Note: the PDK is modified. The flow below ran on ASAP7 with modified .lib files, in which the cells' delays, pin capacitances and power were randomly rescaled. The results are therefore not those of the original ASAP7. The other PDK files (.lef, .gds, wire RC) are unchanged.

### src/rtl/alu_sequencer.sv
// alu_sequencer: single-issue front end for the 16-bit ALU.
// Reads operands from an 8x16 register file, issues, waits, writes back.
module alu_sequencer #(
  parameter int ALU_LAT = 1
) (
  input  logic        clk,
  input  logic        rst,
  input  logic [15:0] instr,
  input  logic        instr_valid,
  output logic        instr_ready,
  input  logic        ld_en,
  input  logic [2:0]  ld_addr,
  input  logic [15:0] ld_data,
  input  logic [2:0]  rd_addr,
  output logic [15:0] rd_data,
  output logic [15:0] A,
  output logic [15:0] B,
  output logic [4:0]  operator,
  output logic        incoming,
  input  logic [15:0] Y,
  input  logic        carry,
  input  logic        signov,
  output logic        done,
  output logic        illegal,
  output logic        flag_c,
  output logic        flag_v,
  output logic        flag_z
);

  typedef enum logic [1:0] {
    IDLE,
    ISSUE,
    WAIT,
    WB
  } state_t;

  localparam logic [4:0] OP_ADD = 5'd0;
  localparam logic [4:0] OP_SUB = 5'd1;
  localparam logic [4:0] OP_SHL = 5'd7;

  localparam logic [2:0] WAIT_INIT =
    3'(ALU_LAT > 1 ? ALU_LAT - 2 : 0);

  state_t      state;
  state_t      state_nx;
  logic [2:0]  cnt;
  logic [2:0]  rd_q;
  logic [15:0] rf [8];

  logic [4:0]  opc;
  logic [2:0]  f_rd;
  logic [2:0]  f_ra;
  logic [2:0]  f_rb;
  logic        legal;
  logic        accept;
  logic        unused_bits;

  assign opc  = instr[15:11];
  assign f_rd = instr[10:8];
  assign f_ra = instr[7:5];
  assign f_rb = instr[4:2];
  assign unused_bits = ^instr[1:0];

  assign legal  = (opc <= 5'd5) ||
                  (opc >= 5'd7 && opc <= 5'd10);
  assign accept = instr_valid && (state == IDLE);

  assign rd_data = (rd_addr == 3'd0) ? 16'h0 : rf[rd_addr];

  // state register
  always_ff @(posedge clk) begin
    if (rst) state <= IDLE;
    else     state <= state_nx;
  end

  // next state and state-decoded strobes
  always_comb begin
    state_nx    = state;
    instr_ready = 1'b0;
    incoming    = 1'b0;
    done        = 1'b0;
    unique case (state)
      IDLE: begin
        instr_ready = 1'b1;
        if (accept && legal) state_nx = ISSUE;
      end
      ISSUE: begin
        incoming = 1'b1;
        state_nx = (ALU_LAT > 1) ? WAIT : WB;
      end
      WAIT: begin
        if (cnt == 3'd0) state_nx = WB;
      end
      WB: begin
        done     = 1'b1;
        state_nx = IDLE;
      end
      default: state_nx = IDLE;
    endcase
  end

  // ALU latency countdown, loaded on issue
  always_ff @(posedge clk) begin
    if (rst)                           cnt <= 3'd0;
    else if (state == ISSUE)           cnt <= WAIT_INIT;
    else if (state == WAIT && cnt != 0) cnt <= cnt - 3'd1;
  end

  // operand capture, register file, flags; WB write is last so it wins
  always_ff @(posedge clk) begin
    if (rst) begin
      A        <= 16'h0;
      B        <= 16'h0;
      operator <= 5'd0;
      rd_q     <= 3'd0;
      illegal  <= 1'b0;
      flag_c   <= 1'b0;
      flag_v   <= 1'b0;
      flag_z   <= 1'b0;
      for (int i = 0; i < 8; i++) rf[i[2:0]] <= 16'h0;
    end else begin
      if (accept && legal) begin
        A        <= rf[f_ra];
        B        <= rf[f_rb];
        operator <= opc;
        rd_q     <= f_rd;
      end
      if (accept && !legal) illegal <= 1'b1;
      if (ld_en && ld_addr != 3'd0) rf[ld_addr] <= ld_data;
      if (state == WB) begin
        if (rd_q != 3'd0) rf[rd_q] <= Y;
        flag_z <= (Y == 16'h0);
        if (operator == OP_ADD || operator == OP_SUB ||
            operator == OP_SHL)
          flag_c <= carry;
        if (operator == OP_ADD || operator == OP_SUB)
          flag_v <= signov;
      end
    end
  end

endmodule

### config.mk
export PLATFORM = asap7
export DESIGN_NAME = alu_sequencer
export DESIGN_NICKNAME = d
export VERILOG_FILES = /design/src/rtl/alu_sequencer.sv
export SDC_FILE = /design/constraint.sdc
export NUM_CORES = 1
export LEC_CHECK = 0
export BC_NLDM_LIB_FILES = /design/modified/asap7sc7p5t_AO_RVT_FF_nldm_211120.lib /design/modified/asap7sc7p5t_INVBUF_RVT_FF_nldm_220122.lib /design/modified/asap7sc7p5t_OA_RVT_FF_nldm_211120.lib /design/modified/asap7sc7p5t_SIMPLE_RVT_FF_nldm_211120.lib /design/modified/asap7sc7p5t_SEQ_RVT_FF_nldm_220123.lib
export BUFFER_PORTS_ARGS = -buffer_cell BUFx2_ASAP7_75t_R
export CAP_MARGIN = 5
export CELL_PAD_IN_SITES_DETAIL_PLACEMENT = 1
export CELL_PAD_IN_SITES_GLOBAL_PLACEMENT = 1
export CORE_MARGIN = 0.75
export CORE_UTILIZATION = 52
export CORNER = BC
export CTS_CLUSTER_DIAMETER = 15
export CTS_CLUSTER_SIZE = 20
export DETAILED_ROUTE_END_ITERATION = 16
export GPL_TIMING_DRIVEN = 0
export PLACE_DENSITY_LB_ADDON = 0.1
export SYNTH_ARGS = -nofsm -noshare
export SYNTH_HDL_FRONTEND = slang
export SYNTH_SLANG_ARGS = --single-unit
### constraint.sdc
# times in ps, capacitances in fF
create_clock -name clk -period 530 [get_ports clk]
set_clock_uncertainty 15 [all_clocks]
set_input_delay 132.5 -clock clk [delete_from_list [all_inputs] [get_ports clk]]
set_output_delay 132.5 -clock clk [all_outputs]
set_load 0.5 [all_outputs]
### asap7_excerpts/config.mk
# Excerpt of asap7/config.mk
# The design's config.mk overrides what is set with ?=.
export DONT_USE_CELLS          = *x1p*_ASAP7* *xp*_ASAP7*
export DONT_USE_CELLS          += SDF* ICG*
export IO_PLACER_H             ?= M4
export IO_PLACER_V             ?= M5
export MIN_ROUTING_LAYER       ?= M2
export MIN_CLK_ROUTING_LAYER   ?= M4
export MAX_ROUTING_LAYER       ?= M7
### asap7_excerpts/tech.lef
# Excerpt of asap7/lef/asap7_tech_1x_201209.lef
LAYER M2
  TYPE ROUTING ;
  DIRECTION HORIZONTAL ;
  WIDTH 0.018 ;
  PITCH 0.045 0.036 ;
END M2
LAYER M3
  TYPE ROUTING ;
  DIRECTION VERTICAL ;
  PITCH 0.036 ;
  WIDTH 0.018 ;
END M3
LAYER M4
  TYPE ROUTING ;
  DIRECTION HORIZONTAL ;
  PITCH 0.048 ;
  WIDTH 0.024 ;
END M4
LAYER M5
  TYPE ROUTING ;
  DIRECTION VERTICAL ;
  PITCH 0.048 ;
  WIDTH 0.024 ;
END M5
LAYER M6
  TYPE ROUTING ;
  DIRECTION HORIZONTAL ;
  PITCH 0.064 ;
  WIDTH 0.032 ;
END M6
LAYER M7
  TYPE ROUTING ;
  DIRECTION VERTICAL ;
  PITCH 0.064 ;
  WIDTH 0.032 ;
  TYPE ROUTING ;
  DIRECTION VERTICAL ;
END M7
# Excerpt of asap7/lef/asap7sc7p5t_28_R_1x_220121a.lef
SITE asap7sc7p5t
  CLASS CORE ;
  SIZE 0.054 BY 0.270 ;
END asap7sc7p5t
### asap7_excerpts/setRC.tcl
# Excerpt of asap7/setRC.tcl
# kohm/um and fF/um, for estimates until the routed wires are extracted.
set_layer_rc -layer M2 -resistance 4.62311E-02 -capacitance 1.84542E-01
set_layer_rc -layer M3 -resistance 3.63251E-02 -capacitance 1.53955E-01
set_layer_rc -layer M4 -resistance 2.03083E-02 -capacitance 1.89434E-01
set_layer_rc -layer M5 -resistance 1.93005E-02 -capacitance 1.71593E-01
set_layer_rc -layer M6 -resistance 1.18619E-02 -capacitance 1.76146E-01
set_layer_rc -layer M7 -resistance 1.25311E-02 -capacitance 1.47030E-01
set_wire_rc -signal -resistance 3.23151E-02 -capacitance 1.73323E-01
set_wire_rc -clock -resistance 5.13971E-02 -capacitance 1.44549E-01
### asap7_excerpts/modified/cells.lib
/* modified .lib (not the original values) */
/* Excerpt of the modified library that the flow read. It holds, for a selection of cell families,
   the type with the most total area after synthesis (run 1). It also covers part of the worst setup
   path after layout (run 1). Delay tables are given for some arcs of that path, cut to the rows and
   columns near its slews and loads. Of an arc's conditions, only those that set its delay on the
   path are kept. The other tables are samples, cut to their first index points. All files have the
   units and conditions of the first. Other cells, attributes and tables are omitted. */
/* /design/modified/asap7sc7p5t_AO_RVT_FF_nldm_211120.lib (modified) */
library (asap7sc7p5t_AO_RVT_FF_nldm_211120) {
  delay_model : table_lookup;
  capacitive_load_unit (1,ff);
  leakage_power_unit : "1pW";
  time_unit : "1ps";
  voltage_unit : "1V";
  nom_voltage : 0.77;
  lu_table_template (delay_template_7x7_x1) {
    variable_1 : input_net_transition;
    variable_2 : total_output_net_capacitance;
  }
  power_lut_template (power_template_7x7_x1) {
    variable_1 : input_transition_time;
    variable_2 : total_output_net_capacitance;
  }
  cell (AO21x1_ASAP7_75t_R) {
    area : 0.08748;
    leakage_power () {
      value : 90.2166;
    }
    pin (Y) {
      direction : output;
      function : "(A1 * A2) + (B)";
      timing () {
        related_pin : "A1";
        timing_sense : positive_unate;
        timing_type : combinational;
        cell_rise (delay_template_7x7_x1) {
          index_1 ("5, 10");
          index_2 ("0.72, 1.44");
          values ( \
            "18.8274, 22.3007", \
            "20.168, 23.6469" \
          );
        }
      }
      internal_power () {
        related_pin : "B";
        when : "(!A1 * !A2)";
        rise_power (power_template_7x7_x1) {
          index_1 ("5, 10, 20");
          index_2 ("0.72, 1.44");
          values ( \
            "0.129546, 0.13564", \
            "0.123325, 0.12834", \
            "0.119683, 0.124229" \
          );
        }
      }
    }
    pin (A1) {
      direction : input;
      capacitance : 0.545607;
      rise_capacitance : 0.545607;
      fall_capacitance : 0.538205;
    }
    pin (A2) {
      direction : input;
      capacitance : 0.558072;
      rise_capacitance : 0.558072;
      fall_capacitance : 0.557921;
    }
    pin (B) {
      direction : input;
      capacitance : 0.558327;
      rise_capacitance : 0.5516;
      fall_capacitance : 0.558327;
    }
  }
}
/* /design/modified/asap7sc7p5t_INVBUF_RVT_FF_nldm_220122.lib (modified) */
library (asap7sc7p5t_INVBUF_RVT_FF_nldm_211120) {
  lu_table_template (delay_template_7x7_x1) {
    variable_1 : input_net_transition;
    variable_2 : total_output_net_capacitance;
  }
  cell (BUFx2_ASAP7_75t_R) {
    area : 0.0729;
    leakage_power () {
      value : 93.9369;
    }
    pin (Y) {
      direction : output;
      function : "A";
      timing () {
        related_pin : "A";
        timing_sense : positive_unate;
        timing_type : combinational;
        cell_fall (delay_template_7x7_x1) {
          index_1 ("5, 10, 20, 40, 80");
          index_2 ("1.44, 2.88, 5.76, 11.52");
          values ( \
            "18.7531, 21.8477, 27.1894, 36.9082", \
            "21.0462, 24.1431, 29.4438, 39.1597", \
            "25.422, 28.5312, 33.8356, 43.4924", \
            "32.0783, 35.3686, 40.854, 50.6376", \
            "41.3477, 44.8951, 50.5315, 60.586" \
          );
        }
      }
    }
    pin (A) {
      direction : input;
      capacitance : 0.594353;
      rise_capacitance : 0.594353;
      fall_capacitance : 0.594007;
    }
  }
  cell (INVx1_ASAP7_75t_R) {
    area : 0.04374;
    leakage_power () {
      value : 31.9639;
    }
    pin (Y) {
      direction : output;
      function : "!A";
      timing () {
        related_pin : "A";
        timing_sense : negative_unate;
        timing_type : combinational;
        cell_rise (delay_template_7x7_x1) {
          index_1 ("5, 10, 20");
          index_2 ("0.72, 1.44, 2.88");
          values ( \
            "6.17767, 8.52665, 13.1263", \
            "7.93568, 10.5269, 15.1058", \
            "10.4236, 13.8655, 19.2892" \
          );
        }
      }
    }
    pin (A) {
      direction : input;
      capacitance : 0.690553;
      rise_capacitance : 0.690515;
      fall_capacitance : 0.690553;
    }
  }
}
/* /design/modified/asap7sc7p5t_OA_RVT_FF_nldm_211120.lib (modified) */
library (asap7sc7p5t_OA_RVT_FF_nldm_211120) {
  lu_table_template (delay_template_7x7_x1) {
    variable_1 : input_net_transition;
    variable_2 : total_output_net_capacitance;
  }
  power_lut_template (power_template_7x7_x1) {
    variable_1 : input_transition_time;
    variable_2 : total_output_net_capacitance;
  }
  cell (OA211x2_ASAP7_75t_R) {
    area : 0.11664;
    pin (Y) {
      direction : output;
      function : "(A1 * B * C) + (A2 * B * C)";
      timing () {
        related_pin : "C";
        timing_sense : positive_unate;
        timing_type : combinational;
        when : "(A1 * A2 * B)";
        cell_fall (delay_template_7x7_x1) {
          index_1 ("40, 80, 160");
          index_2 ("1.44, 2.88");
          values ( \
            "33.97, 36.5144", \
            "44.4613, 47.1685", \
            "59.6917, 62.67" \
          );
        }
      }
    }
    pin (A1) {
      direction : input;
      capacitance : 0.432933;
      rise_capacitance : 0.429311;
      fall_capacitance : 0.432933;
    }
    pin (A2) {
      direction : input;
      capacitance : 0.456335;
      rise_capacitance : 0.456054;
      fall_capacitance : 0.456335;
    }
    pin (B) {
      direction : input;
      capacitance : 0.349614;
      rise_capacitance : 0.349614;
      fall_capacitance : 0.344233;
    }
    pin (C) {
      direction : input;
      capacitance : 0.357809;
      rise_capacitance : 0.357809;
      fall_capacitance : 0.351314;
    }
  }
  cell (OA21x2_ASAP7_75t_R) {
    area : 0.10206;
    pin (Y) {
      direction : output;
      function : "(A1 * B) + (A2 * B)";
      timing () {
        related_pin : "A1";
        timing_sense : positive_unate;
        timing_type : combinational;
        cell_fall (delay_template_7x7_x1) {
          index_1 ("5, 10");
          index_2 ("1.44, 2.88");
          values ( \
            "14.7803, 16.9427", \
            "15.7084, 17.8664" \
          );
        }
      }
    }
    pin (A1) {
      direction : input;
      capacitance : 0.494686;
      rise_capacitance : 0.488096;
      fall_capacitance : 0.494686;
    }
    pin (A2) {
      direction : input;
      capacitance : 0.518792;
      rise_capacitance : 0.518792;
      fall_capacitance : 0.518737;
    }
    pin (B) {
      direction : input;
      capacitance : 0.509057;
      rise_capacitance : 0.509057;
      fall_capacitance : 0.503402;
    }
  }
  cell (OA31x2_ASAP7_75t_R) {
    area : 0.2187;
    leakage_power () {
      value : 111.04;
    }
    pin (Y) {
      direction : output;
      function : "(A1 * B1) + (A2 * B1) + (A3 * B1)";
      internal_power () {
        related_pin : "B1";
        when : "(!A1 * !A2 * A3)";
        rise_power (power_template_7x7_x1) {
          index_1 ("5, 10");
          index_2 ("1.44, 2.88, 5.76");
          values ( \
            "0.237454, 0.244926, 0.255918", \
            "0.233551, 0.240897, 0.251911" \
          );
        }
      }
    }
    pin (A1) {
      direction : input;
      capacitance : 0.781487;
      rise_capacitance : 0.766985;
      fall_capacitance : 0.781487;
    }
    pin (A2) {
      direction : input;
      capacitance : 0.784933;
      rise_capacitance : 0.772203;
      fall_capacitance : 0.784933;
    }
    pin (A3) {
      direction : input;
      capacitance : 0.926952;
      rise_capacitance : 0.926952;
      fall_capacitance : 0.92568;
    }
    pin (B1) {
      direction : input;
      capacitance : 0.444931;
      rise_capacitance : 0.444931;
      fall_capacitance : 0.438912;
    }
  }
}
/* /design/modified/asap7sc7p5t_SIMPLE_RVT_FF_nldm_211120.lib (modified) */
library (asap7sc7p5t_SIMPLE_RVT_FF_nldm_250407) {
  lu_table_template (delay_template_7x7) {
    variable_1 : input_net_transition;
    variable_2 : total_output_net_capacitance;
  }
  cell (AND2x2_ASAP7_75t_R) {
    area : 0.08748;
    cell_leakage_power : 106.012;
    leakage_power () {
      value : 106.012;
    }
    pin (Y) {
      direction : output;
      function : "(A * B)";
      timing () {
        related_pin : "A";
        timing_sense : positive_unate;
        timing_type : combinational;
        cell_rise (delay_template_7x7) {
          index_1 ("5, 10, 20");
          index_2 ("1.44, 2.88, 5.76");
          values ( \
            "12.3142, 14.4228, 18.0601", \
            "13.1362, 15.2427, 18.8752", \
            "14.6031, 16.7208, 20.364" \
          );
        }
      }
    }
    pin (A) {
      direction : input;
      capacitance : 0.537251;
      rise_capacitance : 0.537251;
      fall_capacitance : 0.526524;
    }
    pin (B) {
      direction : input;
      capacitance : 0.54816;
      rise_capacitance : 0.547332;
      fall_capacitance : 0.54816;
    }
  }
  cell (NAND2x1_ASAP7_75t_R) {
    area : 0.08748;
    cell_leakage_power : 54.7671;
    leakage_power () {
      value : 54.7671;
    }
    pin (Y) {
      direction : output;
      function : "(!A) + (!B)";
      timing () {
        related_pin : "A";
        timing_sense : negative_unate;
        timing_type : combinational;
        cell_rise (delay_template_7x7) {
          index_1 ("5, 10, 20");
          index_2 ("0.72, 1.44");
          values ( \
            "6.97945, 8.78148", \
            "8.45458, 10.2674", \
            "11.0649, 13.2218" \
          );
        }
      }
    }
    pin (A) {
      direction : input;
      capacitance : 1.02503;
      rise_capacitance : 1.02503;
      fall_capacitance : 0.993044;
    }
    pin (B) {
      direction : input;
      capacitance : 1.02652;
      rise_capacitance : 1.02499;
      fall_capacitance : 1.02652;
    }
  }
  cell (NOR3x1_ASAP7_75t_R) {
    area : 0.16038;
    cell_leakage_power : 45.5775;
    leakage_power () {
      value : 45.5775;
    }
    pin (Y) {
      direction : output;
      function : "(!A * !B * !C)";
      timing () {
        related_pin : "A";
        timing_sense : negative_unate;
        timing_type : combinational;
        cell_rise (delay_template_7x7) {
          index_1 ("5, 10, 20");
          index_2 ("0.72, 1.44");
          values ( \
            "6.41812, 8.3928", \
            "7.72163, 9.72277", \
            "9.36849, 12.0027" \
          );
        }
      }
    }
    pin (A) {
      direction : input;
      capacitance : 1.37782;
      rise_capacitance : 1.37782;
      fall_capacitance : 1.3733;
    }
    pin (B) {
      direction : input;
      capacitance : 1.34063;
      rise_capacitance : 1.29333;
      fall_capacitance : 1.34063;
    }
    pin (C) {
      direction : input;
      capacitance : 1.30291;
      rise_capacitance : 1.25047;
      fall_capacitance : 1.30291;
    }
  }
  cell (OR2x2_ASAP7_75t_R) {
    area : 0.08748;
    cell_leakage_power : 82.2352;
    leakage_power () {
      value : 82.2352;
    }
    pin (Y) {
      direction : output;
      function : "(A) + (B)";
      timing () {
        related_pin : "A";
        timing_sense : positive_unate;
        timing_type : combinational;
        cell_rise (delay_template_7x7) {
          index_1 ("5, 10");
          index_2 ("1.44, 2.88");
          values ( \
            "12.4268, 14.4759", \
            "13.7846, 15.8284" \
          );
        }
      }
    }
    pin (A) {
      direction : input;
      capacitance : 0.522448;
      rise_capacitance : 0.510975;
      fall_capacitance : 0.522448;
    }
    pin (B) {
      direction : input;
      capacitance : 0.520558;
      rise_capacitance : 0.520558;
      fall_capacitance : 0.520039;
    }
  }
}
/* /design/modified/asap7sc7p5t_SEQ_RVT_FF_nldm_220123.lib (modified) */
library (asap7sc7p5t_SEQ_RVT_FF_nldm_220123) {
  lu_table_template (delay_template_7x7) {
    variable_1 : input_net_transition;
    variable_2 : total_output_net_capacitance;
  }
  power_lut_template (passive_power_template_7x1) {
    variable_1 : input_transition_time;
  }
  cell (DFFHQNx1_ASAP7_75t_R) {
    area : 0.2916;
    leakage_power () {
      value : 122.065;
    }
    pin (QN) {
      direction : output;
      function : "IQN";
      timing () {
        related_pin : "CLK";
        timing_sense : non_unate;
        timing_type : rising_edge;
        cell_rise (delay_template_7x7) {
          index_1 ("5, 10");
          index_2 ("0.72, 1.44, 2.88");
          values ( \
            "46.9193, 51.5498, 59.1207", \
            "49.1056, 53.6808, 61.2604" \
          );
        }
      }
    }
    pin (CLK) {
      direction : input;
      capacitance : 0.51157;
      rise_capacitance : 0.5071;
      fall_capacitance : 0.51157;
      internal_power () {
        when : "(!D * !QN)";
        fall_power (passive_power_template_7x1) {
          index_1 ("5, 10, 20");
          values ( \
            "0.744537, 0.738527, 0.733178" \
          );
        }
      }
    }
    pin (D) {
      direction : input;
      capacitance : 0.608923;
      rise_capacitance : 0.608923;
      fall_capacitance : 0.606871;
    }
    ff (IQN,IQNN) {
      clocked_on : "CLK";
      next_state : "!D";
    }
  }
}
The following results are with the modified .lib, not the original.
Yosys cells after proc, flatten, opt, wreduce, memory -nomap -nowiden --
Memories as Yosys holds them, arrays and structs flattened. A register that Yosys moved wholly into a read port is not among the register bits. Index checks and enable logic that the tools add are counted.
Word-level totals: register bits 17, latch bits 0, memory bits (writable) 128, bits in read-only memories 0, bits of input ports 60, output and inout port bits 60, logic and storage cells 66, memories 1
Cells by class: $add $sub $neg 1, multiply operators 0, div/mod/pow operators 0, order comparisons 3, equal/unequal tests 7, shift operators 0, mux-type cells 22, bitwise gates (word level) 0, reductions and logical operators 24
Memories:
- rf | words 8, width 16, rd ports 3, clocked after Yosys merged registers in 2, write ports 8, line 48 | logic [15:0] rf [8];
Operators with widths (count):
- 16-bit two-way mux | 3
- 16-bit OR reduction | 2
- 16-bit logical NOT | 1
- 1-bit two-way mux | 14
- 3-bit nonzero test | 3
- 2-bit case mux with 4 select lines | 1
- 1-bit logical AND | 6
- 3-bit logical NOT | 2
- 3-bit two-way mux | 2
- 2-bit AND reduction | 3
- 5-bit by 1-bit == test with 1-bit output, second input constant | 1
- 5-bit by 3-bit == test with 1-bit output, second input constant | 1
- 5-bit by 3-bit >= comparator with 1-bit output, second input constant | 1
- 5-bit by 3-bit less-or-equal comparator with 1-bit output, second input constant | 1
- 5-bit by 4-bit less-or-equal comparator with 1-bit output, second input constant | 1
- 5-bit logical NOT | 1
- 2-bit == test, second input constant | 2
- 2-bit two-way mux | 2
- 1-bit logical OR | 3
- 3-bit by 1-bit subtractor with 3-bit output, second input constant | 1
- 2-bit by 1-bit == test with 1-bit output, second input constant | 1
- 2-bit logical NOT | 1
- 2-bit by 1-bit != test with 1-bit output, second input constant | 1
- 2-bit != test, second input constant | 1
- 2 further kinds | 2

Depth between registers and ports, before layout --
Gate-level depths: netlist (run 1).
depth in word-level cells 7, mapped depth 7, gate-level depth less buffers 5

Least setup slack after synthesis (run 1) --
Ideal clock, no wire load.
path kind input port to output port, start input rd_addr[1], end output rd_data[11], arrival 282.2 ps, required time 382.5 ps, slack 100.3 ps, stages 5, path buffers 3, cell sequence BUFx2 > BUFx2 > BUFx2 > OA211x2 > OA21x2
Between the ends: word-level cells in the longest chain between the ends 2, elaborated cells on any way between the ends 3, classes of those cells 1 x mux; 1 x reduce/logical; 1 x memory
Ends and longest elaborated chain:
- start, declared | line 14 | input logic [2:0] rd_addr,
- memory 8 x 16 bit / 3-bit logical NOT (equally long branches)
- 16-bit two-way mux (*) | line 68 | assign rd_data = (rd_addr == 3'd0) ? 16'h0 : rf[rd_addr];
- end, declared | line 15 | output logic [15:0] rd_data,
Every way passes the cells marked *; elsewhere a longest branch is shown, timed or not.

Final worst setup path (run 1) --
start input rd_addr[1], end output rd_data[13]
The elaborated chain is that of the path after synthesis.

Use of the excerpt's cells after synthesis (run 1) --
Cells by type:
- DFFHQNx1 | count 161, total area 46.948 um2
- AO21x1 | count 171, total area 14.959 um2
- OA31x2 | count 64, total area 13.997 um2
- AND2x2 | count 159, total area 13.909 um2
- BUFx2 | count 141, total area 10.279 um2
- NOR3x1 | count 64, total area 10.264 um2
- INVx1 | count 143, total area 6.255 um2
- OA21x2 | count 51, total area 5.205 um2
- NAND2x1 | count 55, total area 4.811 um2
- OA211x2 | count 41, total area 4.782 um2
- OR2x2 | count 51, total area 4.461 um2
- other types (17) | count 349, total area 39.410 um2
- all cells | count 1450, total area 175.281 um2

Cell delays on the worst setup path of the routed design (run 1) --
Extracted parasitics: loads include the wires, and delays are computed at the effective capacitance, not at the whole load.
Launch: path kind input port to output port, input arrival 132.5 ps
Arcs:
- BUFx2 | timing arc A->Y, edges fall->fall, input wire delay 0.1 ps, slew at the input 0.4 ps, output load 11.03 fF, arc delay 33.1 ps
- BUFx2 | timing arc A->Y, edges fall->fall, input wire delay 2.0 ps, slew at the input 45.4 ps, output load 7.87 fF, arc delay 45.2 ps
- BUFx2 | timing arc A->Y, edges fall->fall, input wire delay 0.3 ps, slew at the input 34.4 ps, output load 9.47 fF, arc delay 44.6 ps
- OA211x2 | timing arc C->Y, edges fall->fall, input wire delay 1.5 ps, slew at the input 40.0 ps, output load 0.75 fF, arc delay 32.8 ps
- OA21x2 | timing arc A1->Y, edges fall->fall, input wire delay 0.1 ps, slew at the input 8.4 ps, output load 1.91 fF, arc delay 15.9 ps
- BUFx2 | timing arc A->Y, edges fall->fall, input wire delay 0.5 ps, slew at the input 8.5 ps, output load 0.66 fF, arc delay 18.7 ps
At the end point: arrival 327.4 ps, required time 382.5 ps, slack 55.1 ps

The following results are with the modified .lib, not the original.
==> flow_summary.rst, run 1 <==
.. list-table::
   :header-rows: 1

   * - Metric
     - Value
   * - Count of distinct cell types in the synthesized netlist
     - 28
   * - Number of diodes added for antenna fixing
     - 0
   * - Cell mode on critical path
     - BUFx2_ASAP7_75t_R
   * - Fill cells
     - 2488
   * - Post-DR wirelength/cell
     - 3.12 um
   * - Row Count
     - 67
   * - Total buffers and inverters traversed by the critical path
     - 4
   * - Share of the synthesized area in the top cell type
     - 0.268
   * - Number of cells on the worst reg-to-reg path
     - 6
   * - Chip width
     - 19.9 um
   * - Critical Path Max Stage Delay
     - 45 ps
   * - CTS tree
     - done
   * - Power density of the placed cells
     - 6160 mW/mm2
   * - Via count of the first global-routing pass
     - 13300
   * - Number of flip-flops and latches in the synthesized netlist
     - 161
   * - Leading cell types by total area after synthesis
     - DFFHQNx1_ASAP7_75t_R 27%, AO21x1_ASAP7_75t_R 8.5%, OA31x2_ASAP7_75t_R 8.0%, AND2x2_ASAP7_75t_R 7.9%, BUFx2_ASAP7_75t_R 5.9%
   * - Worst setup slack after placement
     - 59.2 ps
   * - Largest net degree at the start of global routing
     - 17
   * - Clock edge transition at the registers on the reported setup and hold paths
     - 19 ps
   * - Overall via count from detail_route
     - 14600
   * - Lkg Pwr
     - 0.118 uW
   * - Gpl congestion
     - 0.621
   * - Post-detailed-route DRC marker count
     - 0
   * - Crit path max fanout
     - 10
   * - Master of the slowest instance on the critical path
     - BUFx2_ASAP7_75t_R
   * - Global-route wire length before repair
     - 7.78 mm
   * - Setup repair after global routing missed its margin
     - no
   * - Cell internal power dissipation
     - 836 uW
   * - Share of the cycle needed by the critical path after routing
     - 0.896
   * - Sequential share of the synthesized area
     - 0.268
   * - Setup violators final
     - 0
   * - Number of max-capacitance violations reported
     - 0
   * - Floorplan core area
     - 331 um2
   * - Sequential fraction of design power
     - 0.426
   * - Cells along the critical path
     - BUFx2, BUFx2, BUFx2, OA211x2, OA21x2, BUFx2
   * - Time the final worst path needs with I/O delays and setup
     - 475 ps
   * - Worst Hold Class
     - reg -> reg
   * - Timing-limited maximum frequency
     - 2.11 GHz
   * - Cell type contributing the most total cell area after synthesis
     - DFFHQNx1_ASAP7_75t_R
   * - # resized after CTS
     - 0
   * - Initial cell density of the core
     - 0.529
   * - Number of I/O pins
     - 120
   * - Run status
     - finished, final reports clean
   * - Wirelength, routed
     - 5.38 mm
   * - Critical Path Source Type
     - input pin
   * - Count of nets left with antenna violations after detail routing
     - 0
   * - Routing usage on M3
     - 0.368
   * - Layout net count
     - 1639
   * - Total Die Area
     - 394 um2
   * - Post-detail-place hpwl
     - 4.51 mm
   * - CTS Sinks
     - 161
   * - Yosys synthesis warning count
     - 1
   * - Area growth from synthesis to final layout
     - 9.75%
   * - Grt total ovfl
     - 0
   * - Startpoint-to-endpoint class of the critical path
     - in -> out
   * - Number of hold buffers added after cts
     - 0
   * - Max-slew violation total from the final report
     - 0
   * - CP Depth
     - 6
   * - DR pass1 iterations
     - 4
   * - Routed via count divided by cell count
     - 8.47
   * - Switching power total
     - 349 uW
   * - CTS HTree Levels
     - 4
   * - Total nets after synthesis
     - 1510
   * - CP Capture Type
     - output pin
   * - Clock network power share
     - 0.369
   * - Global Route Usage Sum
     - 0.165
   * - Setup repair bufs after CTS
     - 0
   * - M4 routed wirelength
     - 429 um
   * - Tightest Pin Transition
     - 124 ps
   * - Number of buffers added by the clock tree synthesis step
     - 17
   * - Final setup margin
     - 55.1 ps
   * - Buffer depth of the longest clock path
     - 2
   * - Critical Path RT
     - 383 ps
   * - Post-synthesis average cell area
     - 0.121 um2
   * - M4 capacity usage during global routing
     - 0.0308
   * - Number of buffer cells added on primary ports
     - 110
   * - Kind of cell adding the most delay to the critical path
     - buffers and inverters
   * - WHS Path Cells
     - 2
   * - M3 wirelength from detailed routing
     - 2.79 mm
   * - Switching part of the total power
     - 0.294
   * - Proportion of layout cells with a drive suffix above 1
     - 0.411
   * - M2 Wirelength
     - 2.08 mm
   * - Die extent in y
     - 19.9 um
   * - Mapped Area
     - 175 um2
   * - Initial DRC Count
     - 330
   * - Post-Syn Instances
     - 1450
   * - Worst slew margin relative to its limit
     - 0.612
   * - IR drop worst, VDD
     - 0.00273 V
   * - Global routing's busiest layer
     - M2
   * - Root buffer selected by CTS
     - BUFx4_ASAP7_75t_R
   * - Logic pwr share
     - 0.205
   * - Worst-case hold slack
     - 42.5 ps
   * - Total negative slack for setup checks
     - 0 ps
   * - Worst-Skew Late Latency
     - 96 ps
   * - GRT M2 Usage
     - 0.368
   * - Hold Vio Cnt, Final
     - 0
   * - Worst endpoint data arrival time
     - 327 ps
state kept, by name (all words and copies together) (netlist names):
| signal | count |
|---|---|
| operator | 5 |
| A | 16 |
| flag_z | 1 |
| flag_v | 1 |
| illegal | 1 |
| state | 2 |
| cnt | 3 |
| B | 16 |
| rf | 112 |
| rd_q | 3 |
| flag_c | 1 |
final timing paths:
check | startpoint | to | slack, ps
setup / recovery | rd_addr[1] | rd_data[13] | 55
hold / removal | flag_z | flag_z | 42
setup reg to reg | state[0] | A[6] | 243
hold reg to reg | flag_z | flag_z | 42
power by group through the flow:
stage	Sequential [uW]	Clock [uW]	Combinational, uW
finish	505	438	243
floorplan	519	0	181
detailed placement	523	0	240
global placement	522	0	238
global route	505	452	251
CTS	504	437	241
layer usage:
| metal | vias up | share of wire |
|---|---|---|
| M2 | 8166 | 0.39 |
| M7 | - | 0.00019 |
| M5 | 2 | 0.014 |
| M6 | 2 | 0 |
| M4 | 103 | 0.080 |
| M1 | 5415 | - |
| M3 | 927 | 0.52 |
cell usage after synthesis:
cell type             number
INVx1_ASAP7_75t_R        143
OR5x1_ASAP7_75t_R         19
AOI22x1_ASAP7_75t_R       32
OAI21x1_ASAP7_75t_R       16
OA31x2_ASAP7_75t_R        64
AO221x1_ASAP7_75t_R       48
OR3x1_ASAP7_75t_R         37
OA33x2_ASAP7_75t_R         1
OR2x2_ASAP7_75t_R         51
AO211x2_ASAP7_75t_R        1
AOI21x1_ASAP7_75t_R       20
AND4x1_ASAP7_75t_R         3
OA211x2_ASAP7_75t_R       41
BUFx3_ASAP7_75t_R          3
AOI221x1_ASAP7_75t_R       1
DFFHQNx1_ASAP7_75t_R     161
AO21x1_ASAP7_75t_R       171
NAND2x1_ASAP7_75t_R       55
AND3x1_ASAP7_75t_R         5
AND5x1_ASAP7_75t_R        39
AO221x2_ASAP7_75t_R        1
AND2x2_ASAP7_75t_R       159
NOR2x1_ASAP7_75t_R        84
OR4x1_ASAP7_75t_R          7
NOR3x1_ASAP7_75t_R        64
BUFx2_ASAP7_75t_R        141
AO32x1_ASAP7_75t_R        32
OA21x2_ASAP7_75t_R        51
cell usage in the layout, fill, tap and decap left out, types with 3 or more instances in the layout:
master                netlist  final
BUFx2_ASAP7_75t_R         141    251
AO21x1_ASAP7_75t_R        171    171
DFFHQNx1_ASAP7_75t_R      161    161
AND2x2_ASAP7_75t_R        159    159
INVx1_ASAP7_75t_R         143    143
NOR2x1_ASAP7_75t_R         84     84
NOR3x1_ASAP7_75t_R         64     64
OA31x2_ASAP7_75t_R         64     64
NAND2x1_ASAP7_75t_R        55     55
OR2x2_ASAP7_75t_R          51     51
OA21x2_ASAP7_75t_R         51     51
AO221x1_ASAP7_75t_R        48     48
OA211x2_ASAP7_75t_R        41     41
AND5x1_ASAP7_75t_R         39     39
OR3x1_ASAP7_75t_R          37     37
AOI22x1_ASAP7_75t_R        32     32
AO32x1_ASAP7_75t_R         32     32
AOI21x1_ASAP7_75t_R        20     20
OR5x1_ASAP7_75t_R          19     19
OAI21x1_ASAP7_75t_R        16     16
BUFx10_ASAP7_75t_R          0     16
OR4x1_ASAP7_75t_R           7      7
INVx5_ASAP7_75t_R           0      7
AND3x1_ASAP7_75t_R          5      5
INVx4_ASAP7_75t_R           0      4
BUFx3_ASAP7_75t_R           3      3
AND4x1_ASAP7_75t_R          3      3
worst reg2reg max path: stages, from the launching register on:
cell and delay, ps:
DFFHQNx1_ASAP7_75t_R 56, BUFx2_ASAP7_75t_R 37, AND3x1_ASAP7_75t_R 22, BUFx2_ASAP7_75t_R 33, AND3x1_ASAP7_75t_R 28, BUFx2_ASAP7_75t_R 41
AO32x1_ASAP7_75t_R 39
stage by stage:
stage               instances   util  instance area (um2)  total power, uW
finish                   1725  0.581                  192             1180
global route             1725  0.581                  192             1210
CTS                      1725  0.581                  192             1180
detailed placement       1694  0.565                  187              763
global placement         1694  0.565                  187              761
floorplan                1450      -                  175              700
cells by family (layout without fill, tap and decap cells):
group / after synthesis / count (layout) / synth area share
simple gates: 523 / 523 / 0.298
flops: 161 / 161 / 0.268
compound gates: 479 / 479 / 0.338
buf+inv: 287 / 428 / 0.0958
area by class of cell:
type,instances,area [um2],area share
clock inverters,12,1.39,0.00720
multi-input cells,1002,112,0.580
flip-flops and latches,161,46.9,0.244
repair buffers,110,8.02,0.0417
inverters,143,6.25,0.0325
clock buffers,19,3.78,0.0196
well taps,134,3.91,0.0203
plain buffers,144,10.5,0.0548
(Power assumes the default switching activity.)
==> run 2, diff against run 1 <==
--- a/config.mk
+++ b/config.mk
@@ -13,6 +13,7 @@
 export CORE_MARGIN = 0.75
 export CORE_UTILIZATION = 52
 export CORNER = BC
+export CTS_BUF_LIST = BUFx2_ASAP7_75t_R
 export CTS_CLUSTER_DIAMETER = 15
 export CTS_CLUSTER_SIZE = 20
 export DETAILED_ROUTE_END_ITERATION = 16
The following results are with the modified .lib, not the original.
==> run 2 against run 1 <==
Utilization shrank 0.73 points. Count of clock-buffer cells in the layout decreased by 2. Setup slack got worse by 1.5 ps. Register-to-register slack lost 7 ps. Combinational power about the same. Clock power decreased by 38%. Final area down 1.3%. Sequential cell count stayed put. Sequential share of layout area is 0.31 points higher. Global-route usage down 0.062 points. Sequential power is essentially flat.
==> flow_summary.rst, run 2 (synthesized netlist as in run 1, its figures left out) <==
.. list-table::
   :header-rows: 1

   * - Metric
     - Value
   * - Leading cell type in the layout, fill and taps excluded
     - BUFx2_ASAP7_75t_R (unchanged)
   * - Clock edge transition at the registers on the reported setup and hold paths
     - 48 ps (was 19 ps)
   * - Row Count
     - 67 (unchanged)
   * - Setup repair bufs after CTS
     - 0 (unchanged)
   * - Overall via count from detail_route
     - 14600 (about the same)
   * - CTS HTree Levels
     - 4 (unchanged)
   * - Crit path max fanout
     - 10 (unchanged)
   * - Switching part of the total power
     - 0.327 (was 0.294)
   * - Master of the slowest instance on the critical path
     - BUFx2_ASAP7_75t_R (unchanged)
   * - Critical Path Max Stage Delay
     - 45 ps (about the same)
   * - Tightest Pin Transition
     - 125 ps (was 124 ps)
   * - Highest metal layer with signal wires
     - M5 (was M7)
   * - Critical Path Source Type
     - input pin (unchanged)
   * - Floorplan core area
     - 331 um2 (unchanged)
   * - Cells along the critical path
     - BUFx2, BUFx2, BUFx2, OA211x2, OA21x2, BUFx2 (unchanged)
   * - Setup violators final
     - 0 (unchanged)
   * - M4 routed wirelength
     - 473 um (was 429 um)
   * - IR drop worst, VDD
     - 0.00199 V (was 0.00273 V)
   * - Max-slew violation total from the final report
     - 0 (unchanged)
   * - Flip-flop count of the largest register, all copies and words added
     - 112 (unchanged)
   * - Worst slew margin relative to its limit
     - 0.611 (was 0.612)
   * - Routed via count divided by cell count
     - 8.44 (was 8.47)
   * - Largest registers
     - rf x112, A x16, B x16 (unchanged)
   * - M3 wirelength from detailed routing
     - 2.80 mm (was 2.79 mm)
   * - Total Die Area
     - 394 um2 (unchanged)
   * - Setup repair after global routing missed its margin
     - no (unchanged)
   * - Run status
     - finished, final reports clean (unchanged)
   * - Layout net count
     - 1639 (unchanged)
   * - Via count of the first global-routing pass
     - 13300 (about the same)
   * - Logic pwr share
     - 0.238 (was 0.205)
   * - Cell mode on critical path
     - BUFx2_ASAP7_75t_R (unchanged)
   * - Number of I/O pins
     - 120 (unchanged)
   * - Worst Hold Class
     - reg -> reg (unchanged)
   * - Die extent in y
     - 19.9 um (unchanged)
   * - Number of buffer cells added on primary ports
     - 110 (unchanged)
   * - CTS tree
     - done (unchanged)
   * - Total power draw
     - 1020 uW (was 1180 uW)
   * - Fill cells
     - 2503 (was 2488)
   * - Grt total ovfl
     - 0 (unchanged)
   * - Clock network power share
     - 0.265 (was 0.369)
   * - Most flops, register
     - rf (unchanged)
   * - Time the final worst path needs with I/O delays and setup
     - 476 ps (was 475 ps)
   * - Share of the cycle needed by the critical path after routing
     - 0.899 (was 0.896)
   * - CP Capture Type
     - output pin (unchanged)
   * - # resized after CTS
     - 0 (unchanged)
   * - Area growth from synthesis to final layout
     - 8.37% (was 9.75%)
   * - Count of nets left with antenna violations after detail routing
     - 0 (unchanged)
   * - Gpl congestion
     - 0.621 (unchanged)
   * - Initial cell density of the core
     - 0.529 (unchanged)
   * - Post-detail-place hpwl
     - 4.51 mm (unchanged)
   * - Cell internal power dissipation
     - 687 uW (was 836 uW)
   * - Wirelength, routed
     - 5.37 mm (was 5.38 mm)
   * - Post-place instance area
     - 187 um2 (unchanged)
   * - Lkg Pwr
     - 0.115 uW (was 0.118 uW)
   * - Buffer depth of the longest clock path
     - 2 (unchanged)
   * - Critical Path RT
     - 383 ps (about the same)
   * - Proportion of layout cells with a drive suffix above 1
     - 0.411 (unchanged)
   * - Sequential fraction of design power
     - 0.498 (was 0.426)
   * - Non-Filler Cell Area, Final
     - 190 um2 (was 192 um2)
   * - Worst-Skew Late Latency
     - 97 ps (was 96 ps)
   * - Number of diodes added for antenna fixing
     - 0 (unchanged)
   * - Global-route wire length before repair
     - 7.76 mm (was 7.78 mm)
   * - Switching power total
     - 334 uW (was 349 uW)
   * - Post-DR wirelength/cell
     - 3.12 um (about the same)
   * - Power density of the placed cells
     - 5380 mW/mm2 (was 6160 mW/mm2)
   * - Post-detailed-route DRC marker count
     - 0 (unchanged)
   * - Footprint of the multi-input gates
     - 112 um2 (unchanged)
   * - Total negative slack for setup checks
     - 0 ps (unchanged)
   * - Global Route Usage Sum
     - 0.164 (was 0.165)
   * - Number of buffers added by the clock tree synthesis step
     - 17 (unchanged)
   * - Root buffer selected by CTS
     - BUFx2_ASAP7_75t_R (was BUFx4_ASAP7_75t_R)
   * - Hold Vio Cnt, Final
     - 0 (unchanged)
   * - Startpoint-to-endpoint class of the critical path
     - in -> out (unchanged)
   * - Chip width
     - 19.9 um (unchanged)
   * - CTS Sinks
     - 161 (unchanged)
   * - Number of max-capacitance violations reported
     - 0 (unchanged)
   * - Worst endpoint data arrival time
     - 329 ps (was 327 ps)
   * - DR pass1 iterations
     - 4 (unchanged)
   * - Most used cells in the layout excluding fill and tap cells
     - 268 x BUFx2_ASAP7_75t_R, 171 x AO21x1_ASAP7_75t_R, 161 x DFFHQNx1_ASAP7_75t_R (was 251 x BUFx2_ASAP7_75t_R, 171 x AO21x1_ASAP7_75t_R, 161 x DFFHQNx1_ASAP7_75t_R)
   * - Storage cell area
     - 46.9 um2 (unchanged)
   * - M2 Wirelength
     - 2.03 mm (was 2.08 mm)
   * - Timing-limited maximum frequency
     - 2.10 GHz (was 2.11 GHz)
   * - Largest net degree at the start of global routing
     - 17 (unchanged)
   * - Initial DRC Count
     - 326 (was 330)
   * - Number of hold buffers added after cts
     - 0 (unchanged)
==> run 2: cell count changes in the layout (fill, tap and decap cells not counted), sizes merged <==
cell | before | now
BUF | 273 | 271
INV | 154 | 156
==> run 2: worst max-delay path, delay by kind of cell <==
| family | cells | cell delay (ps) |
|---|---|---|
| buf+inv | 4 | 143 |
| compound gates | 2 | 49 |
==> run 2: cell type report <==
type	count	share of cell area
Clock buffer	17	0.00652
Timing Repair Buffer	110	0.0422
Clock inverter	14	0.00791
Buffer	144	0.0555
Inverter	143	0.0329
Tap cell	134	0.0206
Multi-Input combinational cell	1002	0.587
Sequential cell	161	0.247
==> run 2: power groups by stage <==
stage	Combinational [uW]	Sequential [uW]	Clock (uW)
3_5_place_dp	240	523	0
3_3_place_gp	238	522	0
2_1_floorplan	181	519	0
4_1_cts	241	507	269
5_1_grt	251	510	284
6_report	243	508	270
==> run 2: layer usage <==
| layer | vias to the layer above | track usage |
|---|---|---|
| M2 | 8133 | 0.363 |
| M7 | - | 0 |
| M5 | 0 | 0.0224 |
| M6 | 0 | 0 |
| M3 | 914 | 0.368 |
| M1 | 5415 | - |
| M4 | 92 | 0.0348 |
==> run 2: final timing paths <==
check        slack [ps]           to       start  depth (start not counted)
min reg2reg          44       flag_z      flag_z                          2
min                  44       flag_z      flag_z                          2
max                  54  rd_data[14]  rd_addr[1]                          6
max reg2reg         236         A[7]    state[0]                          6
==> run 2: per-stage QoR <==
stage / hold slack, ps / cells / utilization / setup slack [ps]
global placement: 40.6 / 1694 / 0.565 / 61.0
floorplan: 39.1 / 1450 / - / 100
CTS: 43.2 / 1725 / 0.574 / 59.3
detailed placement: 41.9 / 1694 / 0.565 / 59.2
finish: 44.1 / 1725 / 0.574 / 53.6
global route: 38.3 / 1725 / 0.574 / 53.5
